File: src/rtl/pos_match_irq.sv
// Position-compare interrupt stage feeding an external AND8 macro.
// An 8-bit position counter is compared bitwise against a CPU-written compare
// register. The registered equality terms drive AND8 inputs A..H, and the
// AND8 output comes back as allmatch. Its rising edge raises an interrupt
// request with acknowledge handshake and a sticky overrun flag.
module pos_match_irq #(
  parameter int unsigned WIDTH = 8
) (
  input  logic             clk,
  input  logic             resetl,
  input  logic             tick,
  input  logic             cnt_clr,
  input  logic             cmp_wr,
  input  logic [WIDTH-1:0] cmp_din,
  input  logic             irq_en,
  input  logic             ack,
  input  logic             allmatch,
  output logic [WIDTH-1:0] eq,
  output logic [WIDTH-1:0] pos,
  output logic             irq,
  output logic             missed
);

  // The fan-in of the AND8 macro fixes the compare width.
  if (WIDTH != 8) begin : g_bad_width
    $error("pos_match_irq: WIDTH must be 8 to match the AND8 fan-in");
  end

  typedef enum logic {
    IDLE = 1'b0,
    PEND = 1'b1
  } state_e;

  logic [WIDTH-1:0] pos_q, pos_d;
  logic [WIDTH-1:0] cmp_q, cmp_d;
  logic [WIDTH-1:0] eq_q,  eq_d;
  logic             match_q;
  logic             rise;
  state_e           state_q, state_d;
  logic             irq_q;
  logic             missed_q, missed_d;

  // Counter, compare register and equality-term next-state.
  always_comb begin
    pos_d = pos_q;
    if (cnt_clr) begin
      pos_d = '0;
    end else if (tick) begin
      pos_d = pos_q + WIDTH'(1);
    end
    cmp_d = cmp_wr ? cmp_din : cmp_q;
    eq_d  = ~(pos_q ^ cmp_q);
  end

  // Datapath registers: position, compare value, equality terms, match history.
  always_ff @(posedge clk or negedge resetl) begin
    if (!resetl) begin
      pos_q   <= '0;
      cmp_q   <= '1;
      eq_q    <= '0;
      match_q <= 1'b0;
    end else begin
      pos_q   <= pos_d;
      cmp_q   <= cmp_d;
      eq_q    <= eq_d;
      match_q <= allmatch;
    end
  end

  assign rise = allmatch & ~match_q;

  // Request/acknowledge FSM next-state and overrun flag next-state.
  always_comb begin
    state_d  = state_q;
    missed_d = missed_q;
    if (ack) begin
      missed_d = 1'b0;
    end
    unique case (state_q)
      IDLE: begin
        if (rise && irq_en) begin
          state_d = PEND;
        end
      end
      PEND: begin
        if (!irq_en) begin
          state_d = IDLE;
        end else if (ack) begin
          state_d = rise ? PEND : IDLE;
        end else if (rise) begin
          missed_d = 1'b1;
        end
      end
      default: state_d = IDLE;
    endcase
  end

  // FSM state with irq registered alongside it from the next state.
  always_ff @(posedge clk or negedge resetl) begin
    if (!resetl) begin
      state_q  <= IDLE;
      irq_q    <= 1'b0;
      missed_q <= 1'b0;
    end else begin
      state_q  <= state_d;
      irq_q    <= (state_d == PEND);
      missed_q <= missed_d;
    end
  end

  assign eq     = eq_q;
  assign pos    = pos_q;
  assign irq    = irq_q;
  assign missed = missed_q;

endmodule

File: config.mk
export PLATFORM = ihp-sg13g2
export DESIGN_NAME = pos_match_irq
export DESIGN_NICKNAME = d
export VERILOG_FILES = /design/src/rtl/pos_match_irq.sv
export SDC_FILE = /design/constraint.sdc
export NUM_CORES = 1
export LEC_CHECK = 0
export BUFFER_PORTS_ARGS = -buffer_cell sg13g2_buf_2
export CELL_PAD_IN_SITES_DETAIL_PLACEMENT = 0
export CELL_PAD_IN_SITES_GLOBAL_PLACEMENT = 2
export CORE_MARGIN = 20
export CORE_UTILIZATION = 35
export CTS_CLUSTER_DIAMETER = 150
export DETAILED_ROUTE_END_ITERATION = 16
export PLACE_DENSITY_LB_ADDON = 0.15
export SLEW_MARGIN = 25
export SYNTH_ARGS = -nofsm -noshare
export SYNTH_HDL_FRONTEND = slang
export SYNTH_SLANG_ARGS = --single-unit
File: constraint.sdc
create_clock -name clk -period 1.23 [get_ports clk]
set_input_delay 0.1845 -clock clk [delete_from_list [all_inputs] [get_ports clk]]
set_output_delay 0.1845 -clock clk [all_outputs]
set_load 0.02 [all_outputs]
File: ihp-sg13g2_excerpts/config.mk
# Some lines of ihp-sg13g2/config.mk
# A value set with ?= is a default, which the design's own settings replace.
export DONT_USE_CELLS += \
sg13g2_lgcp_1 \
sg13g2_sighold \
sg13g2_slgcp_1 \
sg13g2_dfrbp_2
export IO_PLACER_V ?= Metal2
export IO_PLACER_H ?= Metal3
export MIN_ROUTING_LAYER    ?= Metal2
export MAX_ROUTING_LAYER    ?= Metal5
File: ihp-sg13g2_excerpts/tech.lef
# Some lines of ihp-sg13g2/lef/sg13g2_tech.lef
LAYER Metal1
  TYPE ROUTING ;
  DIRECTION HORIZONTAL ;
  PITCH 0.42 ;
  WIDTH 0.16 ;
END Metal1
LAYER Metal2
  TYPE ROUTING ;
  DIRECTION VERTICAL ;
  PITCH 0.48 ;
  WIDTH 0.20 ;
END Metal2
LAYER Metal3
  TYPE ROUTING ;
  DIRECTION HORIZONTAL ;
  PITCH 0.42 ;
  WIDTH 0.20 ;
END Metal3
LAYER Metal4
  TYPE ROUTING ;
  DIRECTION VERTICAL ;
  PITCH 0.48 ;
  WIDTH 0.20 ;
END Metal4
LAYER Metal5
  TYPE ROUTING ;
  DIRECTION HORIZONTAL ;
  PITCH 0.42 ;
  WIDTH 0.20 ;
END Metal5
# Some lines of ihp-sg13g2/lef/sg13g2_stdcell.lef
SITE CoreSite
  CLASS CORE ;
  SIZE 0.48 BY 3.78 ;
END CoreSite
File: ihp-sg13g2_excerpts/setRC.tcl
# Some lines of ihp-sg13g2/setRC.tcl
# kohm/um and pF/um, for estimates until the routed wires are extracted.
set_layer_rc -layer Metal2 -resistance 2.53519E-03 -capacitance 1.69121E-04
set_layer_rc -layer Metal3 -resistance 1.54329E-03 -capacitance 1.82832E-04
set_layer_rc -layer Metal4 -resistance 6.31424E-04 -capacitance 1.66454E-04
set_layer_rc -layer Metal5 -resistance 6.84051E-04 -capacitance 8.57431E-05
set_wire_rc -signal -resistance 2.07259E-03 -capacitance 1.73072E-04
set_wire_rc -clock -resistance 2.48603E-03 -capacitance 1.44812E-04
File: ihp-sg13g2_excerpts/cells.lib
/* Parts of the Liberty data used for synthesis and timing (excerpt, values as in the source). It
   holds, for a selection of cell families, the type with the most instances after synthesis (run
   1). Some cells of the worst setup path after synthesis (run 1) are included. Some of that path's
   arcs have their delay table, with only the index points near the path's slews and loads. Of an
   arc's conditions, only those that set its delay on the path are kept. The other tables are
   samples, cut to their first index points. Other cells, attributes and tables are omitted. */
/* ihp-sg13g2/lib/sg13g2_stdcell_typ_1p20V_25C.lib */
library (sg13g2_stdcell_typ_1p20V_25C) {
  delay_model : table_lookup;
  capacitive_load_unit (1,pf);
  leakage_power_unit : "1pW";
  time_unit : "1ns";
  voltage_unit : "1V";
  nom_temperature : 25;
  nom_voltage : 1.2;
  operating_conditions (sg13g2_stdcell_typ_1p20V_25C) {
    process : 1;
    temperature : 25;
    voltage : 1.2;
  }
  power_lut_template (POWER_7x7ds1) {
    variable_1 : input_transition_time;
    variable_2 : total_output_net_capacitance;
  }
  lu_table_template (TIMING_DELAY_7x7ds1) {
    variable_1 : input_net_transition;
    variable_2 : total_output_net_capacitance;
  }
  power_lut_template (passive_POWER_7x1ds1) {
    variable_1 : input_transition_time;
  }
  cell (sg13g2_a21oi_1) {
    area : 9.072;
    cell_leakage_power : 114.477;
    pin (Y) {
      direction : "output";
      function : "!((A1*A2)+B1)";
      internal_power () {
        related_pin : "B1";
        rise_power (POWER_7x7ds1) {
          index_1 ("0.0186, 0.0966");
          index_2 ("0.001, 0.0234");
          values ( \
            "0.00220478, 0.00264468", \
            "0.00214634, 0.00240001" \
          );
        }
      }
    }
    pin (A1) {
      direction : "input";
      capacitance : 0.00301392;
    }
    pin (A2) {
      direction : "input";
      capacitance : 0.00304949;
    }
    pin (B1) {
      direction : "input";
      capacitance : 0.00287829;
    }
  }
  cell (sg13g2_dfrbpq_1) {
    area : 48.9888;
    cell_leakage_power : 510.516;
    pin (Q) {
      direction : "output";
      function : "IQ";
      timing () {
        related_pin : "CLK";
        timing_sense : non_unate;
        timing_type : rising_edge;
        cell_rise (TIMING_DELAY_7x7ds1) {
          index_1 ("0.0186, 0.0966");
          index_2 ("0.039, 0.0648");
          values ( \
            "0.264872, 0.336742", \
            "0.303134, 0.374646" \
          );
        }
      }
    }
    pin (CLK) {
      direction : "input";
      capacitance : 0.00276968;
      internal_power () {
        rise_power (passive_POWER_7x1ds1) {
          index_1 ("0.0186, 0.0966");
          values ( \
            "0.0110468, 0.0106605" \
          );
        }
      }
    }
    pin (D) {
      direction : "input";
      capacitance : 0.00141962;
    }
    pin (RESET_B) {
      direction : "input";
      capacitance : 0.00508666;
    }
    ff (IQ,IQN) {
      clear : "RESET_B'";
      clocked_on : "CLK";
      next_state : "D";
    }
  }
  cell (sg13g2_mux2_1) {
    area : 18.144;
    pin (X) {
      direction : "output";
      function : "(!S*A0)+(S*A1)";
      timing () {
        related_pin : "S";
        timing_sense : negative_unate;
        timing_type : combinational;
        when : "(A0 * !A1)";
        cell_fall (TIMING_DELAY_7x7ds1) {
          index_1 ("0.0186, 0.0966");
          index_2 ("0.001, 0.0234");
          values ( \
            "0.138607, 0.204684", \
            "0.171992, 0.237997" \
          );
        }
      }
    }
    pin (A0) {
      direction : "input";
      capacitance : 0.00278055;
    }
    pin (A1) {
      direction : "input";
      capacitance : 0.00288461;
    }
    pin (S) {
      direction : "input";
      capacitance : 0.00505031;
    }
  }
  cell (sg13g2_nand4_1) {
    area : 10.8864;
    pin (Y) {
      direction : "output";
      function : "!(A*B*C*D)";
      timing () {
        related_pin : "D";
        timing_sense : negative_unate;
        timing_type : combinational;
        cell_fall (TIMING_DELAY_7x7ds1) {
          index_1 ("0.0966, 0.174, 0.3294");
          index_2 ("0.001, 0.0234, 0.039");
          values ( \
            "0.108794, 0.289985, 0.412895", \
            "0.1265, 0.313436, 0.436884", \
            "0.15249, 0.354015, 0.480567" \
          );
        }
      }
    }
    pin (A) {
      direction : "input";
      capacitance : 0.00287103;
    }
    pin (B) {
      direction : "input";
      capacitance : 0.00301034;
    }
    pin (C) {
      direction : "input";
      capacitance : 0.00302907;
    }
    pin (D) {
      direction : "input";
      capacitance : 0.00299934;
    }
  }
  cell (sg13g2_nor2_1) {
    area : 7.2576;
    cell_leakage_power : 82.9235;
    pin (Y) {
      direction : "output";
      function : "!(A+B)";
    }
    pin (A) {
      direction : "input";
      capacitance : 0.00304068;
    }
    pin (B) {
      direction : "input";
      capacitance : 0.00291906;
    }
  }
  cell (sg13g2_nor3_2) {
    area : 16.3296;
    pin (Y) {
      direction : "output";
      function : "!(A+B+C)";
      timing () {
        related_pin : "C";
        timing_sense : negative_unate;
        timing_type : combinational;
        cell_rise (TIMING_DELAY_7x7ds1) {
          index_1 ("0.0966, 0.174");
          index_2 ("0.001, 0.0468");
          values ( \
            "0.0695274, 0.282839", \
            "0.0837911, 0.313448" \
          );
        }
      }
    }
    pin (A) {
      direction : "input";
      capacitance : 0.00575969;
    }
    pin (B) {
      direction : "input";
      capacitance : 0.0057518;
    }
    pin (C) {
      direction : "input";
      capacitance : 0.00557185;
    }
  }
}
# The excerpt's cells in the synthesized netlist (run 1)
[synth_cells_by_type]
columns = ["lib_cell", "n", "area_um2"]
rows = [
  ["dfrbpq_1", 27, 1322.7],
  ["nor2_1", 13, 94.3],
  ["a21oi_1", 12, 108.9],
  ["nand4_1", 3, 32.7],
  ["mux2_1", 1, 18.1],
  ["nor3_2", 1, 16.3],
  ["other types (11)", 32, 346.5],
  ["all cells", 89, 1939.6],
]

# Worst setup path after synthesis (run 1), arc by arc
# No wires, ideal clock.
[synth_launch]
path_type = "reg-to-reg"
launch_clk_at_ns = 0.0000
[synth_path_arcs]
columns = ["lib_cell", "arc", "edge_in_out", "input_transition_ns", "fanout", "output_load_pF", "arc_delay_ns"]
rows = [
  ["dfrbpq_1", "CLK to Q", "rise to rise", 0.0000, 7, 0.0432, 0.2676],
  ["nand4_1", "D to Y", "rise to fall", 0.1826, 3, 0.0109, 0.2106],
  ["nor3_2", "C to Y", "fall to rise", 0.1708, 1, 0.0051, 0.1037],
  ["mux2_1", "S to X", "rise to fall", 0.0914, 1, 0.0014, 0.1710],
]
[synth_capture]
arrival_time_ns = 0.7529
required_time_ns = 1.1082
slack_ns = 0.3553

==> impl_metrics.json, run 1 <==
{
  "status": "completed",
  "yosys.area.top_type": "dfrbpq_1",
  "ant_nets": 0,
  "cts_root_buf": "buf_4",
  "syn_area_mm2": 0.00194,
  "startpoint_type": "flip-flop",
  "final-hold-violation-count": 0,
  "fp.coreArea_mm2": 0.00503,
  "synth_seq_cells": 27,
  "muxShareOfSynthArea": 0.00935,
  "cts_resized": 0,
  "final_util": 0.468,
  "crit_start": "pos[0]",
  "synth_nets": 105,
  "num_rows": 18,
  "finClkSkew_ps": 4.13,
  "final_common_cell": "buf_2",
  "layout.cells.non_filler": 133,
  "io_pins": 34,
  "numClockSinks": 27,
  "worstMarginPinSlew_ps": 219,
  "overflow": 0,
  "path_clk_slew_ps": 50,
  "die_h_um": 114,
  "synth-xor-area-share": 0.0898,
  "yosys-top-cells-area": "dfrbpq_1 (68%), xor2_1 (8.2%), a21oi_1 (5.6%)",
  "htree_levels": 2,
  "grt_pass1_wl_mm": 5.01,
  "power_density_mw_per_mm2": 722,
  "well_tap_count": 0,
  "min_period_ps": 919,
  "grt_pass1_vias": 793,
  "synth_cell_types": 17,
  "hp-class": "input port to flip-flop",
  "drt-initial-drc-count": 44,
  "irDropWorstVdd_mv": 4.43,
  "layout.nets": 150,
  "antenna_found_initial": 0,
  "cts_tree": "built",
  "max-cap-violations": 0,
  "avgSynthCellArea_um2": 21.8,
  "gr-usage-all-layers": 0.0371,
  "final_cell_mix": "buf_2 (33), dfrbpq_1 (27), nor2_1 (13), a21oi_1 (12), xor2_1 (11)",
  "grt_max_degree": 9,
  "hold_slack_ps": 88.3,
  "die-area_mm2": 0.0131,
  "fin_crit_sh": 0.747,
  "crit_type": "flip-flop to flip-flop",
  "vias": 698,
  "dieWidth_um": 114,
  "synth_comb_area_leader": "simple AND/OR/NAND/NOR gates",
  "area_growth_pct": 21.2,
  "p_leak_nw": 177,
  "cts_buffers": 5,
  "cts_hold_buf": 0,
  "synthSimpleGateAreaFrac": 0.120,
  "cts_setup_buffers": 0,
  "cp-end-kind": "flip-flop",
  "slew_headroom": 0.913,
  "netlist_instances": 89,
  "first_pass_iters": 4,
  "max_freq_ghz": 1.09,
  "drv_fanout": 0,
  "slew_violations": 0,
  "rsz0062_at_grt": "false",
  "crit_fanout": 8,
  "place.detailed.hpwl_mm": 2.52,
  "hold_path.startpoint": "allmatch",
  "viasPerCell": 5.25,
  "cp.required_ps": 1310,
  "worstSkewPairLatency_ps": 190,
  "power.total_mw": 1.70,
  "gp_congestion": 0.510,
  "start_util": 0.386,
  "worst_ep_arrival_time_ps": 1000,
  "yosysWarnings": 1,
  "cts_buffer_depth": 2,
  "finalWirelength_mm": 3.14,
  "setup_viol": 0,
  "drcViolationCount": 0,
  "drive_above_1_share": 0.293,
  "yosysTopAreaCellShare": 0.682,
  "synth-seq-area-share": 0.682,
  "synth_compound_area_frac": 0.0758,
  "routedWlPerCell_um": 23.6,
  "numPortBuffers": 33,
  "diodes": 0,
  "placed_cells": 127,
  "reg2reg_from": "pos[0]",
  "setup-tns-final_ps": 0
}
==> power breakdown <==
group	switching, mW	internal [mW]
clock	0.170	0.153
sequential	0.0203	1.23
combinational	0.0661	0.0552
total	0.257	1.44
==> cells in the mapped netlist <==
cell type and number:
a21oi_1 12, a22oi_1 1, buf_1 2, buf_2 1, dfrbpq_1 27, inv_1 4, mux2_1 1, nand2_1 2
nand3_1 2, nand4_1 3, nor2_1 13, nor2b_1 2, nor3_2 1, o21ai_1 3, or3_1 3, xnor2_1 1
xor2_1 11
==> kinds of logic after synthesis <==
logic type,count (synthesis)
flops,27
simple gates,26
compound gates,16
xor+xnor,12
buf+inv,7
mux,1
==> layout make-up <==
type / count / area (um^2)
fillers: 306 / 2680
flip-flops and latches: 27 / 1320
multi-input cells: 55 / 572
repair buffers: 41 / 357
clock buffers: 5 / 72.6
inverters: 4 / 21.8
clock inverters: 1 / 5.44
==> per-stage QoR <==
step,cell area [um^2],worst slack [ps]
finish,2350,311
global route,2350,240
CTS,2350,303
detailed placement,2270,299
global placement,2270,324
floorplan,1940,355
==> worst paths after layout <==
check	slack, ps	to	cells past startpoint
setup / recovery	310	pos[7]	4
hold / removal	90	match_q	1
setup reg to reg	310	pos[7]	4
hold reg to reg	280	eq[7]	1
max in group asynchronous	720	cmp_q[4]	2
min in group asynchronous	230	cmp_q[7]	1
==> registers in the layout, indices dropped and copies added, names as in the netlist <==
signal	count
cmp_q	8
eq	8
pos	8
irq	1
match_q	1
missed	1
==> critical path, stage by stage (launching register included) <==
cell	delay [ps]
dfrbpq_1	250
nand3_1	100
buf_1	170
nor3_2	120
mux2_1	170
==> per-layer routing <==
metal / GRT usage / part of all wire / routed length (um)
Metal4: 0 / 0.0073 / 23
Metal3: 0.0625 / 0.47 / 1490
Metal2: 0.0889 / 0.52 / 1630
Metal5: 0 / 0 / 0
Note: power is estimated with default switching activity, not from simulation.
==> run 2: changes to the inputs <==
ABC_AREA = 1   (was unset)
CORE_UTILIZATION = 34   (was 35)
clock period = 0.91 ns   (was 1.23 ns; I/O delays follow)
==> run 2 against run 1 <==
Effect of this change: clock-buffer cell count is 2 higher; sequential cell count did not move; die area up 2.0%; setup slack lost 270 ps; global-route usage down 0.053 points; non-clock buffer count is 2 higher; clock power is 47% higher; largest cell class unchanged; fmax increased by 5.7%; synthesized area up 0.19%.
==> impl_metrics.json, run 2 <==
{
  "status": "completed",
  "gr-usage-all-layers": 0.0366,
  "p_leak_nw": 196,
  "layout.nets": 160,
  "cts_buffer_depth": 2,
  "synth_comb_area_leader": "simple AND/OR/NAND/NOR gates",
  "rsz0062_at_grt": "true",
  "cpMaxStageDelayCell": "dfrbpq_2",
  "io_pins": 34,
  "final_cell_mix": "buf_2 (34), dfrbpq_1 (25), nor2_1 (14), buf_1 (11), a21oi_1 (10)",
  "synthSimpleGateAreaFrac": 0.170,
  "power_density_mw_per_mm2": 963,
  "drcViolationCount": 0,
  "cp_slowest_stage_delay_ps": 240,
  "grt_pass1_wl_mm": 5.29,
  "num_rows": 19,
  "crit_type": "flip-flop to flip-flop",
  "synth_nets": 111,
  "dieWidth_um": 116,
  "gp_congestion": 0.516,
  "drt-initial-drc-count": 44,
  "cp-end-kind": "flip-flop",
  "holdPathStages": 1,
  "regArea_mm2": 0.00133,
  "yosysWarnings": 1,
  "synth_compound_area_frac": 0.0467,
  "syn_area_mm2": 0.00194,
  "startpoint_type": "flip-flop",
  "finalWirelength_mm": 3.34,
  "worst_ep_arrival_time_ps": 950,
  "slew_violations": 0,
  "placed_cells": 136,
  "max_freq_ghz": 1.15,
  "area_growth_pct": 24.0,
  "first_pass_iters": 4,
  "slew_headroom": 0.919,
  "reg2reg_from": "pos[2]",
  "well_tap_count": 0,
  "final_area_mm2": 0.00241,
  "start_util": 0.359,
  "setup_viol": 0,
  "overflow": 0,
  "viasPerCell": 5.10,
  "drive_above_1_share": 0.352,
  "path_clk_slew_ps": 50,
  "avgSynthCellArea_um2": 20.5,
  "yosysTopAreaCellShare": 0.681,
  "fin_crit_sh": 0.956,
  "fp.coreArea_mm2": 0.00541,
  "synth_cell_types": 17,
  "vias": 739,
  "netlist_instances": 95,
  "diodes": 0,
  "cp.required_ps": 990,
  "routedWlPerCell_um": 23.0,
  "synth_seq_cells": 27,
  "ant_nets": 0,
  "final-hold-violation-count": 0,
  "rrSetupSlack_ps": 40,
  "worstSkewPairLatency_ps": 200,
  "reg2reg_to": "pos[6]",
  "max-cap-violations": 0,
  "crit_fanout": 4,
  "power.total_mw": 2.32,
  "numPortBuffers": 33,
  "cts_tree": "built",
  "cts_root_buf": "buf_4",
  "synth_commonest_cells": "dfrbpq_1 (27), nor2_1 (15), a21oi_1 (10)",
  "synth_most_common_cell": "dfrbpq_1",
  "yosys.area.top_type": "dfrbpq_1",
  "r2r_cells": 8,
  "grt_pass1_vias": 827,
  "fillers": 344,
  "multi_input_comb_area_um2": 541,
  "worstMarginPinSlew_ps": 202,
  "crit_path_end": "pos[6]",
  "synth-seq-area-share": 0.681,
  "final_common_cell": "buf_2",
  "place.detailed.hpwl_mm": 2.69,
  "grt_max_degree": 9,
  "min_period_ps": 870,
  "synthFlopType": "dfrbpq_1",
  "numClockSinks": 27,
  "placed_cell_area_mm2": 0.00230,
  "finClkSkew_ps": 5.92,
  "htree_levels": 2,
  "crit_start": "pos[2]",
  "drv_fanout": 0,
  "muxShareOfSynthArea": 0,
  "yosys-top-cells-area": "dfrbpq_1 (68%), xor2_1 (6.0%), nor2_1 (5.6%)",
  "antenna_found_initial": 0,
  "hp-class": "input port to flip-flop",
  "path_cells": "inv_8, nor3_2, nand2_2, nor2b_2, inv_2, nor2b_2, nor2_2, nor2_2",
  "die_h_um": 116,
  "die-area_mm2": 0.0134,
  "cts_buffers": 5,
  "synth-xor-area-share": 0.0598,
  "layout.cells.non_filler": 145,
  "irDropWorstVdd_mv": 5.83,
  "hold_slack_ps": 36.9
}
## run 2: cell count changes in the layout (fill, tap and decap cells not counted), sizes merged, moves of 4 or more
cell	previous run	this run
nand2	2	7
nor3	1	7
inv	5	12
buf	46	50
## run 2: timing repair
item	in CTS	in global routing
gates resized for setup	0	2
endpoints found under the setup margin	0	3
hold buffers	0	0
setup buffers	0	1
## run 2: per-layer routing
layer / up-vias / global-route usage / wire (um)
Metal1: 421 / - / -
Metal4: 0 / 0 / 7
Metal5: - / 0 / 0
Metal3: 4 / 0.0622 / 1640
Metal2: 314 / 0.0870 / 1690
## run 2: cells by family (layout without fill, tap and decap cells)
| group | Yosys count | in the layout |
|---|---|---|
| AO/OA/AOI/OAI | 10 | 10 |
| XOR/XNOR | 8 | 8 |
| AND/OR/NAND/NOR | 38 | 38 |
| buffers and inverters | 12 | 62 |
| flip-flops | 27 | 27 |
## run 2: critical path, delay by kind of cell (launching register included)
kind | cells | cell delay (ps)
buffers and inverters | 2 | 70
and+or+nand+nor | 6 | 450
DFF | 1 | 240
## run 2: cell type report
type | instances | area share
inverter | 11 | 0.0316
timing repair buffer | 43 | 0.155
clock buffer | 7 | 0.0361
clock inverter | 1 | 0.00226
sequential | 27 | 0.550
multi-input combinational | 56 | 0.224
## run 2: metrics by stage
| step | setup TNS [ps] | worst slack, ps | utilization |
|---|---|---|---|
| floorplan | 0 | 24.6 | - |
| global placement | 0 | 81.9 | 0.426 |
| detailed placement | 0 | 53.3 | 0.426 |
| CTS | 0 | 30.6 | 0.443 |
| global route | -57.0 | -21.4 | 0.445 |
| finish | 0 | 40.4 | 0.445 |
## run 2: worst min-delay path by stage
stage	startpoint	to	slack, ps
after global routing	allmatch	match_q	20
final	allmatch	match_q	40
after detailed placement	allmatch	match_q	240
after CTS	allmatch	match_q	30
after global placement	allmatch	match_q	240
after floorplan	allmatch	match_q	170
## run 2: power by group
part	internal (mW)	switching, mW
sequential	1.66	0.0234
clock	0.231	0.244
combinational	0.0724	0.0883
==> run 3: changes to the inputs <==
--- a/config.mk
+++ b/config.mk
@@ -14,4 +14,6 @@
 export CTS_CLUSTER_DIAMETER = 150
+export CTS_CLUSTER_SIZE = 8
 export DETAILED_ROUTE_END_ITERATION = 16
 export PLACE_DENSITY_LB_ADDON = 0.15
+export SETUP_SLACK_MARGIN = 0.3
 export SLEW_MARGIN = 25
==> constraint.sdc (replaced) <==
create_clock -name clk -period 0.91 [get_ports clk]
set_input_delay 0.0455 -clock clk [delete_from_list [all_inputs] [get_ports clk]]
set_output_delay 0.0455 -clock clk [all_outputs]
set_load 0.02 [all_outputs]
==> run 3 against run 2 <==
Effect of this change: clock skew barely moved; first-iteration DRC count fell by 41%; sequential share of layout area fell by 7.5 points; largest power group unchanged.
==> impl_metrics.json, run 3 (synthesized netlist as in run 2, its figures left out) <==
{
  "drt-initial-drc-count": 26,
  "area_growth_pct": 44.6,
  "startpoint_type": "flip-flop",
  "viasPerCell": 4.94,
  "fillers": 315,
  "drv_fanout": 0,
  "slew_headroom": 0.907,
  "wirelength_metal2_mm": 1.99,
  "gr-usage-all-layers": 0.0384,
  "numClockSinks": 27,
  "fp.coreArea_mm2": 0.00541,
  "p_leak_nw": 183,
  "final_util": 0.519,
  "finClkSkew_ps": 5.48,
  "antenna_found_initial": 0,
  "routedWlPerCell_um": 22.7,
  "final_cell_mix": "buf_2 (30), dfrbpq_1 (19), nor2_1 (14), buf_1 (13), dlygate4sd3_1 (11)",
  "power.total_mw": 2.38,
  "drive_above_1_share": 0.410,
  "grt_max_degree": 9,
  "max_freq_ghz": 1.12,
  "die_h_um": 116,
  "cp-end-kind": "flip-flop",
  "die-area_mm2": 0.0134,
  "grt_pass1_wl_mm": 5.60,
  "overflow": 0,
  "ant_nets": 0,
  "path_clk_slew_ps": 50,
  "dieWidth_um": 116,
  "cts_buffer_depth": 2,
  "max-cap-violations": 0,
  "worstSkewPairLatency_ps": 200,
  "num_rows": 19,
  "slew_violations": 0,
  "dr_wl_metal4_um": 0,
  "cts_tree": "built",
  "worstMarginPinSlew_ps": 233,
  "worst_ep_arrival_time_ps": 970,
  "hp-class": "input port to flip-flop",
  "htree_levels": 2,
  "metal3_length_mm": 1.66,
  "place.detailed.hpwl_mm": 2.72,
  "io_pins": 34,
  "final_common_cell": "buf_2",
  "well_tap_count": 0,
  "rsz0062_at_grt": "true",
  "final-hold-violation-count": 0,
  "fin_crit_sh": 0.978,
  "layout.nets": 176,
  "cp.required_ps": 990,
  "setup_viol": 0,
  "rrSetupSlack_ps": 20,
  "setup-tns-final_ps": 0,
  "start_util": 0.359,
  "first_pass_iters": 2,
  "crit_type": "flip-flop to flip-flop",
  "numPortBuffers": 33,
  "power_density_mw_per_mm2": 846,
  "setup_ws_ps": 20.4,
  "crit_fanout": 4,
  "drcViolationCount": 0,
  "status": "completed",
  "pre_cts_slack_ps": 47.0,
  "irDropWorstVdd_mv": 9.23,
  "cts_root_buf": "buf_4",
  "finalWirelength_mm": 3.65,
  "vias": 795,
  "gp_congestion": 0.516,
  "final_area_mm2": 0.00281,
  "min_period_ps": 890,
  "diodes": 0,
  "cts_buffers": 5,
  "placed_cell_area_mm2": 0.00230,
  "grt_pass1_vias": 880
}
==> run 3: cell types whose count changed in the layout (fill, tap and decap cells not counted), sizes merged <==
cell,delta
dlygate4sd3,+11
buf,+5
==> run 3: cell type report <==
| class | count | area, um^2 | area share |
|---|---|---|---|
| sequential | 27 | 1340 | 0.476 |
| timing repair buffer | 59 | 740 | 0.263 |
| inverter | 11 | 81.6 | 0.0291 |
| clock buffer | 7 | 87.1 | 0.0310 |
| clock inverter | 1 | 5.44 | 0.00194 |
| multi-input combinational | 56 | 559 | 0.199 |
==> run 3: final timing paths <==
kind                               start        to  cells after the start
worst max-delay path              pos[0]    pos[6]                      8
worst min-delay path              cmp_wr  cmp_q[4]                      2
worst max register to register    pos[0]    pos[6]                      8
worst min register to register  cmp_q[7]     eq[7]                      1
max in group asynchronous         resetl    pos[5]                      2
min in group asynchronous         resetl  cmp_q[7]                      1
==> run 3: per-stage QoR <==
step | hold slack, ps | instances
floorplan | 77.7 | 95
global placement | 144 | 135
detailed placement | 146 | 135
CTS | 1.22 | 159
global route | 22.1 | 161
finish | 26.9 | 161
==> run 3: metal layers <==
metal   part of all wire  vias up  global-route usage
Metal5                 0        -                   0
Metal4                 0        0                   0
Metal3              0.45        0              0.0633
Metal2              0.55      339              0.0944
Metal1                 -      456                   -
==> run 3: where the power goes <==
group	total (mW)	internal, mW	switching (mW)
Sequential	1.69	1.66	0.0252
Clock	0.486	0.231	0.254
Combinational	0.203	0.108	0.0955
==> run 3: worst max-delay path, stage by stage (launching register included) <==
cell and delay [ps]:
dfrbpq_2 200, nand2_2 60, nor3_2 150, nand2_2 80, nor2b_2 90, inv_2 40
nor2b_2 70, nor2_2 40, nor2_2 40
==> run 3: repair_timing <==
action	CTS	global route
endpoints found under the hold margin	10	1
hold buffers	10	1
setup endpoints to repair	10	16
pin swaps	3	2
resized for setup	10	14
setup buffers	6	1
